**config.mk**
```make
export PLATFORM = ihp-sg13g2
export DESIGN_NAME = conv1_weight_stream
export DESIGN_NICKNAME = d
export VERILOG_FILES = /design/src/rtl/conv1_weight_stream.sv
export SDC_FILE = /design/constraint.sdc
export NUM_CORES = 1
export LEC_CHECK = 0
export BUFFER_PORTS_ARGS = -buffer_cell sg13g2_buf_2
export CAP_MARGIN = 20
export CORE_ASPECT_RATIO = 1.5
export CORE_UTILIZATION = 40
export CTS_BUF_LIST = sg13g2_buf_8
export DETAILED_ROUTE_END_ITERATION = 6
export SYNTH_ARGS = -nofsm -noshare
export SYNTH_HDL_FRONTEND = slang
export SYNTH_SLANG_ARGS = --single-unit
```
**constraint.sdc**
```tcl
create_clock -name clk -period 3 [get_ports clk]
set_input_delay 0.6 -clock clk [delete_from_list [all_inputs] [get_ports clk]]
set_output_delay 0.6 -clock clk [all_outputs]
set_load 0.005 [all_outputs]
```
**src/rtl/conv1_weight_stream.sv**
```systemverilog
// conv1_weight_stream: captures the packed conv1 weight word and streams it one weight per
// valid/ready transfer, tagged with flat index, kernel number and end-of-kernel/set markers.
module conv1_weight_stream #(
  parameter int WEIGHT_NUM  = 18,
  parameter int DATA_WIDTH  = 16,
  parameter int KERNEL_SIZE = 9,
  parameter int IDX_W       = 5,
  parameter int KER_W       = 1
) (
  input  logic                             clk,
  input  logic                             rst,
  input  logic                             load,
  input  logic [WEIGHT_NUM*DATA_WIDTH-1:0] w_bus,
  output logic                             busy,
  output logic                             w_valid,
  input  logic                             w_ready,
  output logic [DATA_WIDTH-1:0]            w_data,
  output logic [IDX_W-1:0]                 w_index,
  output logic [KER_W-1:0]                 w_kernel,
  output logic                             w_last_tap,
  output logic                             w_last,
  output logic                             done
);
  localparam int TAP_W = (KERNEL_SIZE > 1) ? $clog2(KERNEL_SIZE) : 1;
  typedef enum logic [1:0] {IDLE, STREAM, DONE} state_t;
  state_t                          state_q, state_d;
  logic [WEIGHT_NUM*DATA_WIDTH-1:0] hold_q, hold_d;
  logic [IDX_W-1:0]                idx_q, idx_d;
  logic [TAP_W-1:0]                tap_q, tap_d;
  logic [KER_W-1:0]                ker_q, ker_d;
  logic                            tap_end, idx_end;
  assign tap_end    = tap_q == TAP_W'(KERNEL_SIZE - 1);
  assign idx_end    = idx_q == IDX_W'(WEIGHT_NUM - 1);
  assign busy       = state_q != IDLE;
  assign w_valid    = state_q == STREAM;
  assign done       = state_q == DONE;
  assign w_data     = hold_q[32'(idx_q) * DATA_WIDTH +: DATA_WIDTH];
  assign w_index    = idx_q;
  assign w_kernel   = ker_q;
  assign w_last_tap = tap_end;
  assign w_last     = idx_end;
  always_comb begin
    state_d = state_q;
    hold_d  = hold_q;
    idx_d   = idx_q;
    tap_d   = tap_q;
    ker_d   = ker_q;
    if (state_q == IDLE && load) begin
      state_d = STREAM;
      hold_d  = w_bus;
      idx_d   = '0;
      tap_d   = '0;
      ker_d   = '0;
    end else if (state_q == STREAM && w_ready) begin
      // counters freeze on the final transfer so tags hold their last values in IDLE
      state_d = idx_end ? DONE : STREAM;
      idx_d   = idx_end ? idx_q : idx_q + 1'b1;
      tap_d   = idx_end ? tap_q : (tap_end ? '0 : tap_q + 1'b1);
      ker_d   = (!idx_end && tap_end) ? ker_q + 1'b1 : ker_q;
    end else if (state_q == DONE) begin
      state_d = IDLE;
    end
  end
  always_ff @(posedge clk or negedge rst) begin
    if (!rst) begin
      state_q <= IDLE;
      hold_q  <= '0;
      idx_q   <= '0;
      tap_q   <= '0;
      ker_q   <= '0;
    end else begin
      state_q <= state_d;
      hold_q  <= hold_d;
      idx_q   <= idx_d;
      tap_q   <= tap_d;
      ker_q   <= ker_d;
    end
  end
endmodule
```
* Word level (Yosys, flattened, before mapping)
Index checks and enable logic that the tools add are counted.
** Storage, ports and cells
- Input port bits :: 292
- Output and inout port bits :: 27
- Flip-flop bits (word level) :: 300
- Logic and storage cells :: 39
** Operators by class
- Reduce and logical (&&, ||, !) cells :: 11
- Multiplexer cells :: 14
- Equality and inequality tests :: 5
- $add $sub $neg :: 3
- Shift-type cells :: 1
** Operator list (number)
- variable part select 288 x 10 -> 16 bit :: 1
- two-way mux 4 bit :: 4
- two-way mux 5 bit :: 3
- two-way mux 2 bit :: 4
- nonzero test 2 bit :: 3
- adder 5 x 1 -> 5 bit, second input constant :: 1
- == test 5 bit, second input constant :: 1
- adder 4 x 1 -> 4 bit, second input constant :: 1
- == test 4 bit, second input constant :: 1
- AND reduction 2 bit :: 2
- logical AND 1 bit :: 3
- two-way mux 1 bit :: 3
- nonzero test 3 bit :: 1
- == test 2 x 1 -> 1 bit, second input constant :: 1
- == test 2 bit, second input constant :: 1
- logical NOT 2 bit :: 1
- inequality test 2 x 1 -> 1 bit, second input constant :: 1
- adder 1 bit, second input constant :: 1
- logical NOT 1 bit :: 1

* Depth between registers and ports, before layout
Gate-level depths: netlist (run 1).
- Depth in word-level cells :: 6
- Depth in mapped cells :: 8
- Gate-level depth less buffers :: 4

* Least setup slack after synthesis (run 1)
Ideal clock, no wire load.
- Kind :: flip-flop to output port
- Start :: reg idx_q[0], in the netlist w_index[0]
- End :: out w_data[14]
- Buffers on the path :: 3
- Data required time :: 2400 ps
- Slack :: 1528 ps
- Stages on the path, launching flop included :: 8
- Arrival :: 872 ps
- Cell sequence :: dfrbpq_1 -> buf_8 -> buf_16 -> buf_16 -> mux2_1 -> a21oi_1 -> and4_1 -> a22oi_1
** On the way
- Word-level cells in the longest chain between the ends :: 1
** RTL lines
- start, declared :: line 28 : logic [IDX_W-1:0] idx_q, idx_d;
- start signal, assigned :: line 74 : idx_q <= idx_d;
- variable part select 288 x 10 -> 16 bit :: line 37 : assign w_data = hold_q[32'(idx_q) * DATA_WIDTH +: DATA_WIDTH];
- end, declared :: line 17 : output logic [DATA_WIDTH-1:0] w_data,
No other way between the ends.

* Final worst setup path (run 1)
- Start :: reg idx_q[0], in the netlist w_index[0]
- End :: out w_data[3]
The elaborated chain is that of the path after synthesis.

==> results.toml, run 1 <==
[worst_setup_path]
r2r-start = "state_q[1]"
cpPeakStageDelay_ps = 350
critPathLaunch = "w_index[0]"
cp.arrival_ps = 2090
path_max_fanout = 8
critPathTopFamily = "buffers and inverters"
critPathRequiredTime_ps = 2400
cp.buffers_inverters = 5
path_class = "register to output pin"
cp-start-kind = "register"
cp_cell_sequence = "buf_4 -> buf_1 -> buf_2 -> buf_1 -> mux2_1 -> nand2b_1 -> and4_1 -> a22oi_1 -> buf_2"
end_kind = "output pin"
crit_slowest_cell = "dfrbpq_1"

[clocking]
post_cts_resized = 0
htreeDepth = 3
cts_tree = "done"
cts_root_buf = "buf_8"
clkTransAtPathRegs_ps = 30
clock_sink_count = 300
post-cts-setup-buffers = 0
cts.hold.buffers_added = 0
cts_buffers = 47
cts_max_path_buffers = 3
clk_latency_ps = 300

[sta]
max_slew_margin_pct = 83.01
tightest_slew_ps = 426.1
rsz0062_at_grt = "false"
maxSlewViolCount = 0
fin_worst_skew_ps = 8.774
setup-violations-final = 0
drv_fanout = 0
finalCritPeriodShare_pct = 89.76
post-route-min-period_ps = 2693
hold_violations = 0
max_freq_mhz = 371.4
fin_tns_setup_ps = 0

[power_and_ir_drop]
p_leak_nw = 2368
ir_drop_mv = 3.528
powerDensity_nw_per_um2 = 537.2

[synth]
synthTopCellsByCount = "mux2_1 (369), dfrbpq_1 (300), nand3_1 (68), nand2_1 (52), nand2b_1 (48)"
yosysMostFrequentCell = "mux2_1"
postSynthCellCount = 1070
ys_seq_area_share_pct = 55.55
synthTopCellsByArea = "dfrbpq_1 (56%), mux2_1 (25%), buf_8 (4.1%)"
ys_types = 34
synth-seq-cells = 300
syn-num-nets = 1362
synth_top_area_share_pct = 55.55
yosys_warnings = 1
avgSynthCellArea_um2 = 24.73
synth_top_cell_by_area = "dfrbpq_1"
netlist_area_um2 = 26460
synthFlopType = "dfrbpq_1"

[routing]
drt_iter0_drc = 511
drt_pre_antenna_iters = 4
vias_per_cell = 6.573
vias = 10020
route.detailed.drc = 0
ant_nets = 0
wire_per_inst_um = 41.34
drt-total-wl_um = 63010

[die]
die_w_um = 245.0
pin_count = 319
die-area_um2 = 85740
coreArea_um2 = 64870
start_util_pct = 40.78
die-height_um = 350.0
tap_cells = 0
core.rowCount = 82

[grt]
gr-usage-metal2_pct = 24.50
grt.total_usage_pct = 9.542
grtUsagemetal3_pct = 14.57
antenna_found_initial = 0
first_global_vias = 11050
grt_pass1_wl_um = 89530
busiest_layer = "Metal2"
grt_max_degree = 9
overflow = 0
metal4_usage_pct = 0.2084

[place]
dpl_cell_area_um2 = 29000
routabilityCongestion = 0.5587
place_hpwl_um = 52400
port_buffers = 318

[outcome]
status = "complete, no violations"

[cells_and_area]
antennaDiodeCount = 0
nets = 1815
final_area_um2 = 30160
final_layout_size_suffix_gt1_share_pct = 25.52
area_growth_pct = 14.01

[job]
cap_violations = 0

[min_path]
holdCritPathClass = "register to register"
hold_start = "hold_q[38]"
## path summary, 6_finish.rpt
kind                          endpoint  slack (ps)  cells after the start
setup / recovery             w_data[3]         310                      9
hold / removal              hold_q[38]         320                      1
setup reg to reg           hold_q[138]        1280                      6
hold reg to reg             hold_q[38]         320                      1
max in group asynchronous   hold_q[36]        1590                      5
min in group asynchronous  hold_q[275]         740                      2
## flip-flops by register name (all words and copies together) (netlist names)
register  cells
w_index       5
tap_q         4
hold_q      288
w_kernel      1
state_q       2
## routing by layer
metal / vias up / wire length (µm)
Metal1: 5041 / -
Metal5: - / 0
Metal4: 0 / 1616
Metal3: 192 / 27290
Metal2: 4785 / 34100
## through the flow
stage / hold slack (ps) / total power, mW / util, % / instances / worst slack, ps
after floorplan: 298.5 / 12.56 / - / 1070 / 1528
after global placement: 307.8 / 14.03 / 44.70 / 1474 / 684.8
after detailed placement: 309.5 / 14.06 / 44.70 / 1474 / 611.7
after CTS: 319.0 / 16.28 / 46.50 / 1524 / 265.1
after global routing: 325.6 / 16.95 / 46.50 / 1524 / 129.4
final: 316.7 / 16.20 / 46.50 / 1524 / 307.3
## layout make-up
| cell class | instances | area (µm²) |
|---|---|---|
| fillers | 3679 | 34710 |
| flip-flops and latches | 300 | 14700 |
| multi-input cells | 680 | 10100 |
| repair buffers | 487 | 4159 |
| clock buffers | 49 | 1156 |
| inverters | 7 | 39.92 |
| clock inverters | 1 | 10.89 |
## placed cells by master, fill, tap and decap left out
cell and n:
nor3_2 1, dfrbpq_1 300, and2_1 4, a21o_2 1, nand3b_1 4, nand2_1 52, xnor2_1 2, nor2_2 3
nor2_1 4, or3_1 1, nand3_1 68, a21oi_2 1, and4_1 16, o21ai_1 5, inv_4 1, nand2b_1 48
inv_1 6, buf_8 49, mux4_1 16, nor2b_1 5, or2_1 17, inv_2 1, nand4_1 18, nor3_1 2
buf_4 4, a22oi_1 16, nor4_1 1, a21o_1 2, a21oi_1 22, a221oi_1 1, mux2_1 369, buf_1 155
xor2_1 1, buf_2 328
## cells by family after synthesis
group / synth area share [%]
and+or+nand+nor: 8.559
AOI/OAI and AO/OA: 1.843
xor gates and xnor gates: 0.1646
buffers and inverters: 6.269
DFF: 55.55
muxes: 27.61
## power by group
group          switching (mW)  total (mW)  internal (mW)
clock network           0.992        2.20           1.21
logic                    2.20        5.02           2.82
registers               0.842        8.98           8.14
Note: power is estimated with default switching activity, not from simulation.
==> run 2, diff against run 1 <==
- ABC_CLOCK_PERIOD_IN_PS: default -> 3000
- CAP_MARGIN: 20 -> 10
- CORE_UTILIZATION: 40 -> 30
==> results.toml, run 2 (same netlist as run 1, synthesis figures left out) <==
[routing]
drt_pre_antenna_iters = 4
wl_metal3_um = 32710
vias_per_cell = 6.503
wl_metal2_um = 33720
wire_per_inst_um = 45.03
drt_iter0_drc = 614
vias = 9891
wl_metal4_um = 2044
ant_nets = 0
route.detailed.drc = 0
drt-total-wl_um = 68490

[place]
dp_slack_ps = 611.9
dpl_cell_area_um2 = 28990
port_buffers = 318
routabilityCongestion = 0.5899
place_hpwl_um = 57560

[worst_setup_path]
path_class = "register to output pin"
cp-start-kind = "register"
cp_cell_sequence = "buf_8 -> buf_2 -> buf_1 -> mux2_1 -> a21oi_1 -> and4_1 -> a22oi_1 -> buf_2"
end_kind = "output pin"
ff2ff_path_depth = 7
cpPeakStageDelay_ps = 370
endpoint = "w_data[14]"
critPathLaunch = "w_index[0]"
cp.arrival_ps = 2080
r2r-end = "hold_q[224]"
r2r_slack_ps = 1260
cp.buffers_inverters = 4
critPathRequiredTime_ps = 2400
timing.critical_path.mode_cell = "buf_2"
crit_slowest_cell = "dfrbpq_1"
critPathTopFamily = "buffers and inverters"
r2r-start = "state_q[1]"
path_max_fanout = 8
cp.depth = 8

[die]
die-height_um = 398.7
die_w_um = 277.5
tap_cells = 0
start_util_pct = 30.45
pin_count = 319
core.rowCount = 95
die-area_um2 = 110600
coreArea_um2 = 86870

[sta]
hold_violations = 0
post-route-min-period_ps = 2678
maxSlewViolCount = 0
fin_tns_setup_ps = 0
rsz0062_at_grt = "false"
finalWorstSetupSlack_ps = 322.2
setup-violations-final = 0
drv_fanout = 0
max_freq_mhz = 373.4
max_slew_margin_pct = 84.99
fin_hold_ws_ps = 316.0
tightest_slew_ps = 376.3
finalCritPeriodShare_pct = 89.26
fin_worst_skew_ps = 8.364

[clocking]
post_cts_resized = 0
htreeDepth = 3
cts_max_path_buffers = 3
cts.hold.buffers_added = 0
clock_sink_count = 300
cts_buffers = 47
clk_latency_ps = 300
post-cts-setup-buffers = 0
clkTransAtPathRegs_ps = 40
cts_root_buf = "buf_8"
cts_tree = "done"

[cells_and_area]
final_layout_size_suffix_gt1_share_pct = 25.71
final_area_um2 = 30180
largest_reg_flops = 288
mostFrequentLayoutCells = "mux2_1 (369), buf_2 (329), dfrbpq_1 (300)"
area_growth_pct = 14.07
largest_register = "hold_q"
final_common_cell = "mux2_1"
nets = 1811
antennaDiodeCount = 0

[grt]
first_global_vias = 11140
antenna_found_initial = 0
grt.total_usage_pct = 8.002
overflow = 0
grt_max_degree = 9
grt_pass1_wl_um = 95330

[power_and_ir_drop]
p_leak_nw = 3740
finalPower_mw = 16.44
powerDensity_nw_per_um2 = 544.8
ir_drop_mv = 6.099

[outcome]
status = "complete, no violations"

[job]
cap_violations = 0

[min_path]
hold-path-cell-count = 1
holdCritPathClass = "register to register"
==> run 2: how the worst min path moves through the flow <==
stage / start / to / slack, ps
after floorplan: hold_q[149] / hold_q[149] / 300
after global placement: hold_q[97] / hold_q[97] / 310
after detailed placement: hold_q[11] / hold_q[11] / 310
after CTS: hold_q[46] / hold_q[46] / 320
after global routing: hold_q[18] / hold_q[18] / 320
final: hold_q[35] / hold_q[35] / 320
==> run 2: stage by stage <==
stage	utilization [%]	instances
floorplan	-	1070
global placement	33.38	1470
detailed placement	33.38	1470
CTS	34.74	1521
global route	34.74	1521
finish	34.74	1521
==> run 2: cell type report <==
class / instances / area, µm²
Multi-Input combinational cell: 680 / 10100
Sequential cell: 300 / 14700
Clock inverter: 1 / 5.443
Clock buffer: 50 / 1179
Timing Repair Buffer: 483 / 4157
Fill cell: 5421 / 56690
Inverter: 7 / 39.92
==> run 2: where the power goes <==
part           switching (mW)  internal [mW]
Clock                    1.03           1.23
Combinational            2.33           2.83
Sequential              0.876           8.14
==> run 2: metal layers <==
| metal | up-vias | part of all wire [%] | GRT usage [%] |
|---|---|---|---|
| Metal5 | - | 0.031 | 0 |
| Metal4 | 3 | 3.0 | 0.3310 |
| Metal3 | 187 | 48 | 13.53 |
| Metal2 | 4697 | 49 | 18.59 |
| Metal1 | 5004 | - | - |
==> run 2: worst register-to-register path, stage delays in order, from the launching register on <==
cell      delay (ps)
dfrbpq_1         230
nor2_2           110
and2_1           290
buf_8            180
buf_2            160
buf_1            210
buf_1            230
mux2_1           210
